[src/rtl/mips_loader_pkg.sv]
// Shared state encoding, byte-format constants and sizing helper for the MIPS program loader.
// Latency: n/a (types and constants only).
// Backpressure: n/a.
package mips_loader_pkg;

  localparam int HDR_BYTES   = 2;
  localparam int WORD_BYTES  = 4;
  localparam int INSTR_WIDTH = 32;

  // Word counts are carried at 17 bits so a full 16-bit header can be compared
  // against DEPTH (up to 65536) without wrapping.
  localparam int CNT_W = 17;

  typedef enum logic [2:0] {
    ST_IDLE,
    ST_HDR_HI,
    ST_HDR_LO,
    ST_DATA,
    ST_CLEAR,
    ST_DONE,
    ST_ERROR
  } state_e;

  // Number of instruction-memory words for a given word-address width.
  function automatic logic [CNT_W-1:0] depth_of(input int addr_width);
    return CNT_W'(1) << addr_width;
  endfunction

endpackage

[src/rtl/mips_program_loader_if.sv]
// Byte-stream input and instruction-memory write bus of the program loader.
// Latency: n/a (wires only).
// Backpressure: in_ready from the loader; the write side has none, memory accepts every strobe.
interface mips_program_loader_if #(
  parameter int ADDR_WIDTH = 8
);

  logic                                   in_valid;
  logic [7:0]                             in_data;
  logic                                   in_ready;
  logic                                   imem_we;
  logic [ADDR_WIDTH-1:0]                  imem_addr;
  logic [mips_loader_pkg::INSTR_WIDTH-1:0] imem_wdata;

  // Stream producer / memory side.
  modport master (
    output in_valid,
    output in_data,
    input  in_ready,
    input  imem_we,
    input  imem_addr,
    input  imem_wdata
  );

  // Loader side.
  modport slave (
    input  in_valid,
    input  in_data,
    output in_ready,
    output imem_we,
    output imem_addr,
    output imem_wdata
  );

endinterface

[src/rtl/loader_word_assembler.sv]
// Packs accepted stream bytes big-endian into 32-bit words; flush discards a partial word.
// Latency: word_vld/word_dat are combinational with the 4th accepted byte.
// Backpressure: none; the parent only asserts accept on a real handshake.
module loader_word_assembler
  import mips_loader_pkg::*;
(
  input  logic                   clk,
  input  logic                   reset,
  input  logic                   accept,
  input  logic                   flush,
  input  logic [7:0]             byte_dat,
  output logic                   word_vld,
  output logic [INSTR_WIDTH-1:0] word_dat
);

  localparam int IDX_W   = $clog2(WORD_BYTES);
  localparam int SHIFT_W = (WORD_BYTES - 1) * 8;

  logic [IDX_W-1:0]   idx_q, idx_d;
  logic [SHIFT_W-1:0] shift_q, shift_d;

  // Byte index advance, shift-in of earlier bytes, and completion on the last byte.
  always_comb begin
    idx_d    = idx_q;
    shift_d  = shift_q;
    word_vld = accept && (idx_q == IDX_W'(WORD_BYTES - 1));
    word_dat = {shift_q, byte_dat};
    if (flush) begin
      idx_d    = '0;
      shift_d  = '0;
      word_vld = 1'b0;
    end else if (accept) begin
      idx_d   = idx_q + IDX_W'(1);
      shift_d = {shift_q[SHIFT_W-9:0], byte_dat};
    end
  end

  // Assembly state register.
  always_ff @(posedge clk or posedge reset) begin
    if (reset) begin
      idx_q   <= '0;
      shift_q <= '0;
    end else begin
      idx_q   <= idx_d;
      shift_q <= shift_d;
    end
  end

endmodule

[src/rtl/mips_program_loader.sv]
// Loads a length-prefixed byte image into instruction memory, zero-fills the rest, then releases cpu_reset.
// Latency: write strobe one cycle after the 4th byte handshake; load_done 1 cycle, cpu_reset low 2 cycles after the last write.
// Backpressure: in_ready high only while receiving header or data; CLEAR, DONE and ERROR refuse bytes.
module mips_program_loader
  import mips_loader_pkg::*;
#(
  parameter int ADDR_WIDTH = 8
) (
  input  logic                 clk,
  input  logic                 reset,
  input  logic                 start,
  mips_program_loader_if.slave bus,
  output logic                 cpu_reset,
  output logic                 load_done,
  output logic                 load_error
);

  localparam logic [CNT_W-1:0] DEPTH_C = depth_of(ADDR_WIDTH);

  state_e                    state_q, state_d;
  logic [(HDR_BYTES-1)*8-1:0] hdr_hi_q, hdr_hi_d;
  logic [CNT_W-1:0]          count_q, count_d;
  logic [CNT_W-1:0]          word_idx_q, word_idx_d;
  logic [CNT_W-1:0]          clr_idx_q, clr_idx_d;

  logic                      imem_we_q, imem_we_d;
  logic [ADDR_WIDTH-1:0]     imem_addr_q, imem_addr_d;
  logic [INSTR_WIDTH-1:0]    imem_wdata_q, imem_wdata_d;
  logic                      cpu_reset_q, cpu_reset_d;
  logic                      load_done_q, load_done_d;
  logic                      load_error_q, load_error_d;

  logic                      in_ready;
  logic                      hs;
  logic                      word_vld;
  logic [INSTR_WIDTH-1:0]    word_dat;
  logic [CNT_W-1:0]          hdr_cnt;
  logic [CNT_W-1:0]          word_idx_nxt;

  // Only the receiving states take bytes; a byte coinciding with start is dropped.
  assign in_ready = (state_q == ST_HDR_HI) || (state_q == ST_HDR_LO) || (state_q == ST_DATA);
  assign hs       = bus.in_valid && in_ready && !start;
  assign hdr_cnt  = CNT_W'({hdr_hi_q, bus.in_data});
  assign word_idx_nxt = word_idx_q + CNT_W'(1);

  loader_word_assembler u_asm (
    .clk      (clk),
    .reset    (reset),
    .accept   (hs && (state_q == ST_DATA)),
    .flush    (start),
    .byte_dat (bus.in_data),
    .word_vld (word_vld),
    .word_dat (word_dat)
  );

  // Next-state, counters and registered output values.
  always_comb begin
    state_d      = state_q;
    hdr_hi_d     = hdr_hi_q;
    count_d      = count_q;
    word_idx_d   = word_idx_q;
    clr_idx_d    = clr_idx_q;
    imem_we_d    = 1'b0;
    imem_addr_d  = imem_addr_q;
    imem_wdata_d = imem_wdata_q;

    case (state_q)
      ST_IDLE: state_d = ST_HDR_HI;
      ST_HDR_HI: begin
        if (hs) begin
          hdr_hi_d = bus.in_data;
          state_d  = ST_HDR_LO;
        end
      end
      ST_HDR_LO: begin
        if (hs) begin
          count_d    = hdr_cnt;
          word_idx_d = '0;
          clr_idx_d  = hdr_cnt;
          if (hdr_cnt > DEPTH_C) begin
            state_d = ST_ERROR;
          end else if (hdr_cnt == '0) begin
            state_d = ST_CLEAR;
          end else begin
            state_d = ST_DATA;
          end
        end
      end
      ST_DATA: begin
        if (word_vld) begin
          imem_we_d    = 1'b1;
          imem_addr_d  = word_idx_q[ADDR_WIDTH-1:0];
          imem_wdata_d = word_dat;
          word_idx_d   = word_idx_nxt;
          if (word_idx_nxt == count_q) begin
            clr_idx_d = count_q;
            state_d   = (count_q == DEPTH_C) ? ST_DONE : ST_CLEAR;
          end
        end
      end
      ST_CLEAR: begin
        imem_we_d    = 1'b1;
        imem_addr_d  = clr_idx_q[ADDR_WIDTH-1:0];
        imem_wdata_d = '0;
        clr_idx_d    = clr_idx_q + CNT_W'(1);
        if (clr_idx_q == DEPTH_C - CNT_W'(1)) begin
          state_d = ST_DONE;
        end
      end
      ST_DONE:  ;
      ST_ERROR: ;
      default:  state_d = ST_IDLE;
    endcase

    // start aborts whatever is in flight, including a write that would have issued now.
    if (start) begin
      state_d    = ST_HDR_HI;
      word_idx_d = '0;
      clr_idx_d  = '0;
      imem_we_d  = 1'b0;
    end

    // load_done follows DONE by one cycle and cpu_reset releases one cycle after that.
    load_done_d  = (state_q == ST_DONE) && !start;
    cpu_reset_d  = !((state_q == ST_DONE) && load_done_q && !start);
    load_error_d = (state_d == ST_ERROR);
  end

  // FSM, header/counter state and output registers.
  always_ff @(posedge clk or posedge reset) begin
    if (reset) begin
      state_q      <= ST_IDLE;
      hdr_hi_q     <= '0;
      count_q      <= '0;
      word_idx_q   <= '0;
      clr_idx_q    <= '0;
      imem_we_q    <= 1'b0;
      imem_addr_q  <= '0;
      imem_wdata_q <= '0;
      cpu_reset_q  <= 1'b1;
      load_done_q  <= 1'b0;
      load_error_q <= 1'b0;
    end else begin
      state_q      <= state_d;
      hdr_hi_q     <= hdr_hi_d;
      count_q      <= count_d;
      word_idx_q   <= word_idx_d;
      clr_idx_q    <= clr_idx_d;
      imem_we_q    <= imem_we_d;
      imem_addr_q  <= imem_addr_d;
      imem_wdata_q <= imem_wdata_d;
      cpu_reset_q  <= cpu_reset_d;
      load_done_q  <= load_done_d;
      load_error_q <= load_error_d;
    end
  end

  assign bus.in_ready   = in_ready;
  assign bus.imem_we    = imem_we_q;
  assign bus.imem_addr  = imem_addr_q;
  assign bus.imem_wdata = imem_wdata_q;
  assign cpu_reset      = cpu_reset_q;
  assign load_done      = load_done_q;
  assign load_error     = load_error_q;

endmodule

[src/flat_wrapper.sv]
// flat-port wrapper written by rule: the top's interface ports become plain ports
module mips_program_loader_flat import mips_loader_pkg::*;
#(
  parameter int ADDR_WIDTH = 8
)
  (clk, reset, start, cpu_reset, load_done, load_error, bus_in_valid, bus_in_data, bus_in_ready, bus_imem_we, bus_imem_addr, bus_imem_wdata);
  mips_program_loader_if #(.ADDR_WIDTH(ADDR_WIDTH)) bus_i ();
  input  logic clk;
  input  logic reset;
  input  logic start;
  output logic cpu_reset;
  output logic load_done;
  output logic load_error;
  input wire logic [$bits(bus_i.in_valid)-1:0] bus_in_valid;
  input wire logic [$bits(bus_i.in_data)-1:0] bus_in_data;
  output wire logic [$bits(bus_i.in_ready)-1:0] bus_in_ready;
  output wire logic [$bits(bus_i.imem_we)-1:0] bus_imem_we;
  output wire logic [$bits(bus_i.imem_addr)-1:0] bus_imem_addr;
  output wire logic [$bits(bus_i.imem_wdata)-1:0] bus_imem_wdata;
  assign bus_i.in_valid = bus_in_valid;
  assign bus_i.in_data = bus_in_data;
  assign bus_in_ready = bus_i.in_ready;
  assign bus_imem_we = bus_i.imem_we;
  assign bus_imem_addr = bus_i.imem_addr;
  assign bus_imem_wdata = bus_i.imem_wdata;
  mips_program_loader #(.ADDR_WIDTH(ADDR_WIDTH)) u_core (.clk(clk), .reset(reset), .start(start), .bus(bus_i), .cpu_reset(cpu_reset), .load_done(load_done), .load_error(load_error));
endmodule
[config.mk]
export PLATFORM = ihp-sg13g2
export DESIGN_NAME = mips_program_loader_flat
export DESIGN_NICKNAME = d
export VERILOG_FILES = /design/src/rtl/mips_loader_pkg.sv /design/src/rtl/mips_program_loader_if.sv /design/src/rtl/loader_word_assembler.sv /design/src/rtl/mips_program_loader.sv /design/src/flat_wrapper.sv
export SDC_FILE = /design/constraint.sdc
export NUM_CORES = 1
export LEC_CHECK = 0
export ABC_AREA = 1
export BUFFER_PORTS_ARGS = -buffer_cell sg13g2_buf_1
export CAP_MARGIN = 20
export CELL_PAD_IN_SITES_DETAIL_PLACEMENT = 0
export CELL_PAD_IN_SITES_GLOBAL_PLACEMENT = 1
export CORE_MARGIN = 20
export CORE_UTILIZATION = 47
export DETAILED_ROUTE_END_ITERATION = 8
export GPL_ROUTABILITY_DRIVEN = 0
export GPL_TIMING_DRIVEN = 0
export PLACE_DENSITY = 0.8
export REMOVE_ABC_BUFFERS = 1
export SYNTH_ARGS = -nofsm -noshare
export SYNTH_HDL_FRONTEND = slang
export SYNTH_HIERARCHICAL = 1
export SYNTH_SLANG_ARGS = --single-unit
[constraint.sdc]
create_clock -name clk -period 3.45 [get_ports clk]
set_input_delay 0.8625 -clock clk [delete_from_list [all_inputs] [get_ports clk]]
set_output_delay 0.8625 -clock clk [all_outputs]
set_load 0.005 [all_outputs]
==> Yosys cells after proc, flatten, opt, wreduce, memory -nomap -nowiden <==
Index checks and enable logic that the tools add are counted.
{ "op_classes": {"muxes": 31, "eq_ne": 15, "add_sub_neg": 3, "order_cmp": 1, "n_reduce_logical": 23} }
{ "ops": {"columns": ["op", "n"], "rows": [
  ["$mux W17", 7],
  ["$pmux W32 S2", 1],
  ["$pmux W17 S3", 1],
  ["$mux W24", 2],
  ["$add A17 B1 Y17 const B", 2],
  ["$pmux W17 S2", 1],
  ["$mux W32", 1],
  ["$mux W3", 8],
  ["$pmux W3 S6", 1],
  ["$eq A17 B16 Y1", 1],
  ["$eq A17 B8 Y1 const B", 1],
  ["$logic_not A17 Y1", 1],
  ["$eq A16 B9 Y1 const B", 1],
  ["$gt A16 B9 Y1 const B", 1],
  ["$pmux W8 S2", 1],
  ["$eq A3 B3 Y1 const B", 4],
  ["$mux W8", 1],
  ["$logic_and A1 B1 Y1", 7],
  ["$eq A3 B2 Y1 const B", 2],
  ["$ne A3 B3 Y1 const B", 2],
  ["$reduce_and A2 Y1", 3],
  ["$mux W1", 4],
  ["$mux W2", 2],
  ["$reduce_and A4 Y1", 1],
  ["14 further kinds", 17]
]} }
{ "word_totals": {"regBits": 131, "output_inout_bits": 45, "wordCells": 86} }

==> Longest topological paths before layout <==
Gate-level depths: netlist of the first run.
{ "logic_depth": {"ltp_word": 12, "ltp_mapped": 26} }

==> Cells and area by module <==
Netlist of the first run, hierarchy kept.
{ "modules_own_cells": {"columns": ["module", "n_inst", "area_per_inst_um2", "cells_per_inst", "seq_area_each_um2"], "rows": [
  ["mips_program_loader", 1, 9690.1, 653, 5143.8],
  ["loader_word_assembler", 1, 2041.2, 124, 1273.7]
]} }

==> Worst setup path after synthesis of the first run <==
OpenSTA, ideal clock, no wires.
{ "synth_timing": {"path_type": "input port to flip-flop", "start": "in start", "end": "reg u_core.imem_wdata_q[0], in the netlist u_core/bus.imem_wdata[0]", "path_buffers": 5, "setup_slack_ps": 1017, "t_arrival_ps": 2310, "path_stages": 15, "path_cell_list": "buf_1 -> nor2_1 -> inv_1 -> nor2_1 -> nand2_2 -> buf_4 -> nor3_1 -> inv_1 -> nor2_1 -> buf_1 -> nor2_1 -> buf_1 -> buf_1 -> nand2_1 -> o21ai_1"} }
{ "synth_via": {"elab_chain_len": 7} }
{ "synth_rtl": {"columns": ["element", "line_no", "rtl"], "rows": [
  ["start: declaration", "flat_wrapper.sv:10", "input logic start;"],
  ["$logic_not A1 Y1", "mips_program_loader.sv:42", "assign hs = bus.in_valid && in_ready && !start;"],
  ["$logic_and A1 B1 Y1", "mips_program_loader.sv:42", null],
  ["$logic_and A1 B1 Y1", "mips_program_loader.sv:49", ".accept (hs && (state_q == ST_DATA)),"],
  ["$logic_and A1 B1 Y1", "loader_word_assembler.sv:26", "word_vld = accept && (idx_q == IDX_W'(WORD_BYTES - 1));"],
  ["$mux W1 (*)", "loader_word_assembler.sv:28", "if (flush) begin"],
  ["net u_core.word_vld", "mips_program_loader.sv:35", "logic word_vld;"],
  ["$ne A2 B2 Y1 (no line) (*)", null, null],
  ["$reduce_and A2 Y1 (no line) (*)", null, null],
  ["end signal: assignment", "mips_program_loader.sv:151", "imem_wdata_q <= imem_wdata_d;"],
  ["end: declaration", "mips_program_loader.sv:28", "logic [INSTR_WIDTH-1:0] imem_wdata_q, imem_wdata_d;"]
]} }
Mark *: on every way through the listed nets, which the timed path passes. The rest lies on a longest branch.
A chain may end at the register's enable or synchronous reset.

==> Final worst setup path of the first run <==
{ "layout_timing": {"start": "in start", "end": "reg u_core.imem_wdata_q[22], in the netlist u_core/bus.imem_wdata[22]"} }
Same word-level chain as after synthesis.

==> qor.csv, run 1 <==
stage,metric,value,unit
global_route,grt_start_max_net_pins,17,
floorplanning,die_w,198,µm
sta,fmax,0.320,GHz
sta,fin_setup_tns,0,ps
drt,dr.pass1.iters,5,
drt,routed_wl,23.7,mm
floorplanning,start_util,48.1,%
global_route,grt_util_metal3,12.9,%
layout,fill_cells,1363,
floorplanning,die_area,39200,µm²
sta,tightest_slew,320,ps
clock_tree,cts_max_level,5,
sta,whs,265,ps
worst_hold_path,hold_end,u_core/cpu_reset,
floorplanning,taps,0,
sta,rsz0062_at_grt,no,
clock_tree,cts.sinks,131,
drt,antenna_left,0,
layout,drive_gt1_share,7.88,%
clock_tree,cts_tree,built,
global_route,grt.metal2_usage,21.5,%
clock_tree,cts.clk_slew.worst_paths,20,ps
drt,vias,5515,
setup_path,slowest_delay,270,ps
sta,finalSetupViolations,0,
power,p_clk_share,38.3,%
setup_path,cp_max_fo,8,
global_route,grt_util_metal4,0.102,%
placed_design,post-dp-hpwl,17.8,mm
setup_path,cp_common_cell,buf_1,
global_route,overflow,0,
synth,synth_compound_area_share,12.2,%
power,internal-power,3990,µW
sta,final-max-slew-violation-count,0,
worst_hold_path,holdPathStages,1,
run_status,violations,max-fanout violations,
power,share_seq_of_total_power,50.0,%
clock_tree,postCtsSetupRepairBufs,0,
synth,syn_area,11700,µm²
layout,num_antenna_cells,0,
floorplanning,core_area,24400,µm²
power,power.density,370,nW/µm²
sta,post-route-worst-setup-slack,323,ps
sta,drv_fanout,1,
power,p_total,5090,µW
layout,utilization,56.4,%
drt,via_per_inst,6.03,
power,irDropWorstVdd,5390,µV
power,p_comb_share,11.7,%
setup_path,cp_cell_sequence,"buf_1, buf_1, nor2_1, inv_1, nor2_2, nand2_2, buf_1, buf_1, buf_1, nor3_2, inv_1, nor2_2, nor2_1, buf_1, buf_1, buf_1, nand2_1, o21ai_1",
setup_path,cpMaxStageDelayCell,buf_1,
placed_design,dp_slack,-392,ps
sta,max_slew_margin,87.2,%
floorplanning,rows,41,
clock_tree,cts_hold_buf,0,
sta,fin_crit,3130,ps
global_route,grt_pass1_vias,5653,
placed_design,port_buffers,56,
setup_path,r2r_slack,580,ps
global_route,antenna_found_initial,0,
clock_tree,cts_root_buffer,buf_8,
synth,synth_top_area_share,54.7,%
power,p_sw,1090,µW
global_route,track_usage,8.39,%
drt,drc_errors,0,
layout,final_nets,925,
floorplanning,ios,57,
layout,layout-area-overhead-vs-synth,17.3,%
setup_path,reg2regPathDepth,16,
drt,routedWlPerCell,26.0,µm
setup_path,regToRegStartpoint,u_core/state_q[0],
setup_path,cp.required,3680,ps
floorplanning,die_h,198,µm
worst_hold_path,min_path_type,reg2reg,
clock_tree,clk_path_buf_depth,3,
run,drv_cap,0,
worst_hold_path,min-delay-start,u_core/load_done,
synth,synth_xor_area_share,2.72,%
setup_path,worstPathArrival,3360,ps
run_status,outcome,"finished, violations left",
synth,avgSynthCellArea,15.1,µm²
setup_path,worstSetupEndpointType,flip-flop,
synth,ys_top_cells_by_area,"dfrbpq_1 55%, nand2_1 9.7%, o21ai_1 7.2%, inv_1 6.2%, nor2_1 4.0%",
synth,netlist_instances,777,
sta,finalCritPeriodShare,90.6,%
sta,hold_viol_final,0,
setup_path,r2r-end,u_core/bus.imem_addr[1],
global_route,grt_pass1_wl,37.9,mm
synth,synth.mux.area_fraction,0.464,%
setup_path,cp-start-kind,input port,
synth,synth_comb_area_leader,simple AND/OR/NAND/NOR gates,
drt,drt_iter0_markers,380,
clock_tree,insertion_delay,380,ps
synth,ys_warn_count,5,
power,leakagePower,0.739,µW
global_route,busiest_layer,Metal2,
clock_tree,numCtsBuffers,49,
synth,synthDistinctLibCells,26,
synth,ys_ff_latch,131,
synth,yosys.area.top_type,dfrbpq_1,
setup_path,worstSetupPathType,in2reg,
power,p_sw_share,21.5,%
sta,finalClockSkew,20.3,ps
synth,synth.yosys.seq_area_share,54.7,%
synth,synthSimpleGateAreaFrac,20.2,%
-- through the flow --
| step | std cells | area, µm² |
|---|---|---|
| 5_1_grt | 914 | 13800 |
| 3_5_place_dp | 862 | 12200 |
| 4_1_cts | 914 | 13700 |
| 3_3_place_gp | 796 | 11700 |
| 6_report | 914 | 13800 |
| 2_1_floorplan | 740 | 11300 |
-- flip-flops by register name (all words and copies together), names as in the netlist --
signal and count:
u_core/bus.imem_wdata 32, u_core/count_q 16, u_core/bus.imem_addr 8, u_core/word_idx_q 17, u_core/bus.imem_we 1, u_core/cpu_reset 1
u_core/u_asm/shift_q 24, u_core/hdr_hi_q 8, u_core/load_error 1, u_core/load_done 1, u_core/state_q 3, u_core/clr_idx_q 17
u_core/u_asm/idx_q 2
-- logic make-up (layout without fill, tap and decap cells) --
family	count (synthesis)	count (layout)
AO/OA/AOI/OAI	150	150
XOR/XNOR	22	22
buffers and inverters	173	310
flip-flops	131	131
multiplexers	3	3
AND/OR/NAND/NOR	298	298
-- power groups by stage --
stage	Clock [µW]	Sequential [µW]	Combinational [µW]
finish	1950	2540	594
global route	2040	2570	670
CTS	1960	2540	592
detailed placement	0	2560	585
global placement	0	2560	530
floorplan	0	2520	407
-- Yosys cell counts (all sizes together) --
library cell and instances:
mux2 3, nand4 7, nor2 71, a22oi 17, a21oi 33, and2 1
xnor2 18, o21ai 93, a221oi 7, nor2b 3, xor2 4, nor4 6
nand2b 4, nand3 31, nor3 7, nand2 167, buf 37, inv 136
nand3b 1, dfrbpq 131
-- area by class of cell --
type                            instances  area [µm²]  share of cell area (%)
Clock inverter                          3        16.3                   0.119
Timing Repair Buffer                  122         885                    6.44
Inverter                              136         744                    5.41
Sequential cell                       131        6420                    46.6
Clock buffer                           49        1500                    10.9
Multi-Input combinational cell        473        4190                    30.5
-- worst max-delay path, delay by kind of cell --
kind / cells / cell delay, ps
and+or+nand+nor: 7 / 640
buffers and inverters: 10 / 1810
AOI/OAI and AO/OA: 1 / 50
-- timing repair --
item,in CTS,in global routing
pin swaps,0,0
setup endpoints to repair,1,12
gates resized for setup,1,2
-- cells in the final DEF, fill, tap and decap left out, types with 17 or more instances in the layout --
cell type / netlist / layout
a21oi_1: 33 / 33
xnor2_1: 18 / 18
buf_1: 27 / 122
dfrbpq_1: 131 / 131
o21ai_1: 93 / 93
nand3_1: 31 / 31
a22oi_1: 17 / 17
nand2_1: 157 / 157
nor2_1: 65 / 63
buf_8: 6 / 33
inv_1: 134 / 137
-- metal layers --
layer,routed length (µm),vias to the layer above
Metal1,-,2847
Metal5,0,-
Metal2,12700,2559
Metal3,10300,109
Metal4,772,0
-- how the worst max path moves through the flow --
stage / cells past startpoint / slack, ps / to / start
floorplan: 1 / 570 / u_core/bus.imem_addr[0] / reset
global placement: 12 / -460 / u_core/bus.imem_addr[6] / start
detailed placement: 17 / -390 / u_core/bus.imem_addr[1] / start
CTS: 17 / 150 / u_core/bus.imem_addr[1] / start
global route: 18 / 80 / u_core/bus.imem_wdata[19] / start
finish: 18 / 320 / u_core/bus.imem_wdata[22] / start
Power figures use the tool's default switching activity.
==> run 2: changes to the inputs <==
- clock period: 3.45 -> 3.15 ns (I/O delays scaled with it)
==> run 2 against run 1 <==
Compared with the run above: the run still ends with max-fanout violations unresolved; clock power is 9% higher; global-route usage about the same; worst setup slack got worse by 120 ps; non-clock buffer count up 3; final area rose by 0.36%; critical path depth is 2 higher; sequential power is 9.8% higher; register-to-register slack worse by 220 ps; core utilization is 0.20 points higher; routed wire length grew 0.21%; sequential cell count did not move; largest cell class unchanged; largest power group unchanged.
==> qor.csv, run 2 (synthesis gave the netlist of run 1 again) <==
stage,metric,value,unit,change
drt,drc_errors,0,,unchanged
setup_path,cp.required,3390,ps,-290 ps
drt,vias,5540,,+0.45%
layout,drive_gt1_share,8.29,%,+0.41 points
sta,finalCritPeriodShare,93.4,%,
clock_tree,cts_hold_buf,0,,unchanged
layout,final_nets,928,,+0.32%
setup_path,r2r_slack,360,ps,-220 ps
floorplanning,core_area,24400,µm²,unchanged
sta,tightest_slew,322,ps,+1.55 ps
sta,drv_fanout,1,,unchanged
sta,finalSetupViolations,0,,unchanged
power,irDropWorstVdd,5900,µV,+9.4%
drt,routedWlPerCell,26.0,µm,-0.12%
floorplanning,start_util,48.1,%,unchanged
drt,drt_iter0_markers,332,,-13%
global_route,grt_pass1_vias,5652,,-0.018%
sta,final-max-slew-violation-count,0,,unchanged
clock_tree,cts_max_level,5,,unchanged
layout,largest_reg_flops,32,,unchanged
global_route,grt_pass1_wl,37.9,mm,about the same
run_status,violations,max-fanout violations,,
floorplanning,taps,0,,unchanged
clock_tree,insertion_delay,380,ps,about the same
setup_path,regToRegStartpoint,u_core/state_q[0],,
layout,fill_cells,1362,,-0.073%
layout,final_common_cell,nand2_1,,
drt,antenna_left,0,,unchanged
sta,finalClockSkew,22.2,ps,+1.83 ps
floorplanning,die_h,198,µm,unchanged
clock_tree,cts_tree,built,,
placed_design,post-dp-hpwl,17.8,mm,unchanged
setup_path,worstSetupEndpointType,flip-flop,,
run_status,outcome,"finished, violations left",,
floorplanning,rows,41,,unchanged
drt,routed_wl,23.8,mm,+0.21%
sta,fmax,0.340,GHz,
sta,max_slew_margin,87.2,%,about the same
global_route,track_usage,8.39,%,about the same
run,drv_cap,0,,unchanged
floorplanning,die_area,39200,µm²,unchanged
global_route,antenna_found_initial,0,,unchanged
worst_hold_path,min_path_type,reg2reg,,
setup_path,cp-start-kind,input port,,
drt,dr.pass1.iters,4,,-1
worst_hold_path,min-delay-start,u_core/load_done,,
floorplanning,die_w,198,µm,unchanged
setup_path,reg2regPathDepth,19,,+3
clock_tree,cts.clk_slew.worst_paths,20,ps,about the same
global_route,overflow,0,,unchanged
layout,num_antenna_cells,0,,unchanged
setup_path,cpMaxStageDelayCell,buf_1,,
global_route,grt_start_max_net_pins,17,,unchanged
placed_design,port_buffers,56,,unchanged
sta,hold_viol_final,0,,unchanged
drt,via_per_inst,6.04,,+0.12%
floorplanning,ios,57,,unchanged
clock_tree,cts_root_buffer,buf_8,,
sta,fin_crit,2940,ps,
worst_hold_path,hold_end,u_core/cpu_reset,,
setup_path,cp_cell_sequence,"buf_1, buf_1, nor2_1, inv_1, nor2_2, nand2_2, buf_1, buf_1, buf_2, nor3_2, inv_1, a22oi_1, inv_1, a21oi_1, nand2_2, buf_1, buf_1, buf_1, a21oi_1, nand2_1",,
sta,whs,264,ps,-0.902 ps
setup_path,worstSetupPathType,in2reg,,
clock_tree,clk_path_buf_depth,3,,unchanged
clock_tree,cts.sinks,131,,unchanged
setup_path,worstPathArrival,3180,ps,-180 ps
sta,post-route-worst-setup-slack,207,ps,-116 ps
power,power.density,403,nW/µm²,+9.2%
layout,mostFrequentLayoutCells,"157 x nand2_1, 137 x inv_1, 131 x dfrbpq_1",,
setup_path,slowest_delay,190,ps,-80 ps
clock_tree,numCtsBuffers,49,,unchanged
power,leakagePower,0.736,µW,-0.30%
placed_design,dp_slack,-617,ps,-225 ps
setup_path,r2r-end,u_core/clr_idx_q[14],,
setup_path,cp_common_cell,buf_1,,
worst_hold_path,holdPathStages,1,,unchanged
setup_path,cp_max_fo,8,,unchanged
layout,layout-area-overhead-vs-synth,17.7,%,
-- run 2: changes by cell type in the layout (fill, tap and decap cells not counted), sizes merged --
cell and change:
buf +3
-- run 2: area by class of cell --
cell class,instances,area (µm²),share of cell area [%]
multi-input combinational,473,4190,30.3
sequential,131,6420,46.5
timing repair buffer,125,934,6.77
inverter,136,744,5.39
clock buffer,49,1500,10.9
clock inverter,3,16.3,0.118
-- run 2: repair_timing --
item,in CTS,in global routing
gates resized for setup,3,2
endpoints found under the setup margin,24,30
pin swaps,0,2
setup buffers,0,3
-- run 2: through the flow --
stage	TNS, ps	power (µW)	instance area, µm²	instances	utilization [%]
finish	0	5570	13800	917	56.6
global route	-24.6	5780	13800	917	56.6
CTS	0	5580	13800	914	56.4
detailed placement	-20560	3440	12200	862	50.1
global placement	-65610	3390	11700	796	48.1
floorplan	0	3200	11300	740	-
-- run 2: worst max path at each step --
stage | slack (ps) | start | end | cells past startpoint
6_report | 210 | start | u_core/clr_idx_q[14] | 20
5_1_grt | -10 | start | u_core/clr_idx_q[14] | 20
4_1_cts | 90 | start | u_core/bus.imem_addr[1] | 17
3_5_place_dp | -620 | start | u_core/bus.imem_addr[1] | 17
3_3_place_gp | -680 | start | u_core/bus.imem_addr[6] | 12
2_1_floorplan | 350 | reset | u_core/bus.imem_addr[0] | 1
-- run 2: layer usage --
metal | share of wire [%] | GRT usage [%] | wire length, µm
Metal3 | 43 | 12.9 | 10300
Metal5 | 0 | 0 | 0
Metal4 | 2.7 | 0.102 | 650
Metal2 | 54 | 21.5 | 12800
-- run 2: where the power goes --
part           internal, µW  switching, µW
Sequential             2630            154
Clock                  1510            626
Combinational           235            416
Total                  4370           1200
-- run 2: worst max-delay path, delay by kind of cell --
kind | cells | cell delay (ps)
AND/OR/NAND/NOR | 6 | 540
AO/OA/AOI/OAI | 3 | 350
buffers and inverters | 11 | 1520
==> run 3: changes to the inputs <==
- BUFFER_PORTS_ARGS: -buffer_cell sg13g2_buf_1 -> -buffer_cell sg13g2_buf_2
- CORE_ASPECT_RATIO: default -> 0.75
==> run 3 against run 2 <==
Compared with the run above: the flow still finishes with violations (max-fanout violations); clock-buffer cell count unchanged; worst hold slack improved by 8.1 ps; global-route usage rose by 0.17 points; via count fell by 0.96%; critical path type is now reg2reg; largest power group unchanged.
==> qor.csv, run 3 (synthesis gave the netlist of run 1 again) <==
stage,metric,value,unit,change
run_status,outcome,"finished, violations left",,
run_status,violations,max-fanout violations,,
sta,finalClockSkew,6.67,ps,-15.5 ps
sta,post-route-worst-setup-slack,271,ps,+64.4 ps
setup_path,cp-start-kind,flip-flop,,
layout,num_antenna_cells,0,,unchanged
sta,final-max-slew-violation-count,0,,unchanged
clock_tree,cts_root_buffer,buf_8,,
placed_design,post-dp-hpwl,18.4,mm,+3.5%
clock_tree,cts_tree,built,,
sta,max_slew_margin,87.5,%,+0.37 points
setup_path,critical_path_buf_inv_count,5,,-6
floorplanning,core_area,24100,µm²,-1.4%
global_route,grt_start_max_net_pins,17,,unchanged
floorplanning,die_h,177,µm,-11%
layout,final_common_cell,nand2_1,,
floorplanning,die_w,222,µm,+12%
drt,via_per_inst,6.00,,-0.63%
setup_path,worstSetupEndpointType,flip-flop,,
clock_tree,numCtsBuffers,49,,unchanged
power,leakagePower,0.724,µW,-1.7%
clock_tree,insertion_delay,360,ps,-20 ps
sta,fmax,0.347,GHz,+2.2%
layout,drive_gt1_share,14.0,%,+5.7 points
drt,drc_errors,0,,unchanged
drt,antenna_left,0,,unchanged
setup_path,cpMaxStageDelayCell,dfrbpq_1,,
layout,fin_area,13900,µm²,+0.38%
power,irDropWorstVdd,5790,µV,-1.8%
floorplanning,rows,35,,-15%
global_route,track_usage,8.56,%,+0.17 points
layout,mostFrequentLayoutCells,"157 x nand2_1, 137 x inv_1, 131 x dfrbpq_1",,
floorplanning,ios,57,,unchanged
layout,instances_no_fill,914,,-0.33%
clock_tree,cts.clk_slew.worst_paths,20,ps,about the same
floorplanning,die_area,39300,µm²,+0.34%
layout,largest_reg_flops,32,,unchanged
setup_path,slowest_delay,270,ps,+80 ps
setup_path,worstSetupPathType,reg2reg,,
sta,tightest_slew,313,ps,-9.26 ps
placed_design,port_buffers,56,,unchanged
floorplanning,start_util,48.7,%,+0.66 points
drt,drt_iter0_markers,338,,+1.8%
placed_design,dp_slack,-93.5,ps,+524 ps
setup_path,cp_cell_sequence,"nand2_2, nor3_2, nand4_1, nor3_2, nand4_1, buf_4, nor3_1, nand3_1, xnor2_1, nor2_2, nand2_2, nand2_2, nand2_2, buf_1, buf_1, buf_1, buf_1, nor2_1, a21oi_1",,
global_route,grt_pass1_vias,5785,,+2.4%
layout,final_nets,925,,-0.32%
floorplanning,taps,0,,unchanged
worst_hold_path,min_path_type,reg2reg,,
drt,routedWlPerCell,26.8,µm,+3.3%
drt,routed_wl,24.5,mm,+3.0%
setup_path,cp_top_family,simple AND/OR/NAND/NOR gates,,
drt,wl_metal2,12.3,mm,-4.5%
sta,drv_fanout,1,,unchanged
sta,rsz0062_at_grt,no,,
global_route,grt_pass1_wl,38.9,mm,+2.7%
layout,layout-area-overhead-vs-synth,18.1,%,
global_route,overflow,0,,unchanged
layout,utilization,57.6,%,+1.0 points
global_route,antenna_found_initial,0,,unchanged
drt,wl_metal3,11.5,mm,+12%
clock_tree,cts_max_level,5,,unchanged
sta,fin_setup_tns,0,ps,unchanged
clock_tree,clk_path_buf_depth,3,,unchanged
sta,hold_viol_final,0,,unchanged
clock_tree,cts.sinks,131,,unchanged
run,drv_cap,0,,unchanged
sta,fin_crit,2880,ps,-64.4 ps
setup_path,cp.required,3380,ps,about the same
drt,dr.pass1.iters,4,,unchanged
sta,finalCritPeriodShare,91.4,%,-2.0 points
setup_path,cp_max_fo,8,,unchanged
drt,wl_metal4,573,µm,-12%
sta,finalSetupViolations,0,,unchanged
power,power.density,403,nW/µm²,-0.24%
placed_design,dpl_cell_area,12300,µm²,+0.77%
placed_design,dp_cells,861,,-0.12%
drt,vias,5487,,-0.96%
setup_path,worstPathArrival,3110,ps,-70 ps
[run 3: cell types whose count changed in the layout (fill, tap and decap cells not counted)]
cell	delta
nor3_2	-1
buf_8	-1
buf_2	+54
nor3_1	+1
buf_1	-56
[run 3: worst reg2reg max path: cells and delay by family (launching register included)]
kind                   cells  stage delay, ps
AO/OA/AOI/OAI              1              70
XOR/XNOR                   1             160
buffers and inverters      5             900
flip-flops                 1             270
AND/OR/NAND/NOR           12            1350
[run 3: metal layers]
layer	share of wire, %	vias to the layer above	track usage [%]
Metal3	47	99	14.5
Metal4	2.3	5	0.0673
Metal1	-	2843	-
Metal5	0.49	-	0.143
Metal2	50	2540	20.0
[run 3: worst paths after layout]
check	startpoint	end	slack (ps)	depth (start not counted)
max in group asynchronous	reset	u_core/count_q[0]	1630	5
hold reg to reg	u_core/load_done	u_core/cpu_reset	270	1
setup reg to reg	u_core/word_idx_q[0]	u_core/clr_idx_q[12]	270	19
setup / recovery	u_core/word_idx_q[0]	u_core/clr_idx_q[12]	270	19
min in group asynchronous	reset	u_core/bus.imem_wdata[30]	880	3
hold / removal	u_core/load_done	u_core/cpu_reset	270	1
[run 3: stage by stage]
step	power (µW)	hold WS, ps
6_report	5580	272
5_1_grt	5780	287
4_1_cts	5580	270
3_5_place_dp	3460	267
3_3_place_gp	3400	263
2_1_floorplan	3200	268
[run 3: timing repair]
item | 4_1_cts | 5_1_grt
hold buffers | 0 | 0
setup buffers | 0 | 1
resized for setup | 0 | 2
setup endpoints to repair | 0 | 6
[run 3: where the power goes]
part	total (µW)	switching [µW]	internal [µW]
logic	648	409	239
clock network	2130	622	1510
registers	2800	170	2630
total	5580	1200	4380
[run 3: layout make-up]
| cell class | instances | area (µm²) |
|---|---|---|
| inverter | 136 | 744 |
| fill | 1304 | 10200 |
| clock inverter | 3 | 16.3 |
| timing repair buffer | 122 | 994 |
| sequential | 131 | 6420 |
| multi-input combinational | 473 | 4180 |
| clock buffer | 49 | 1500 |
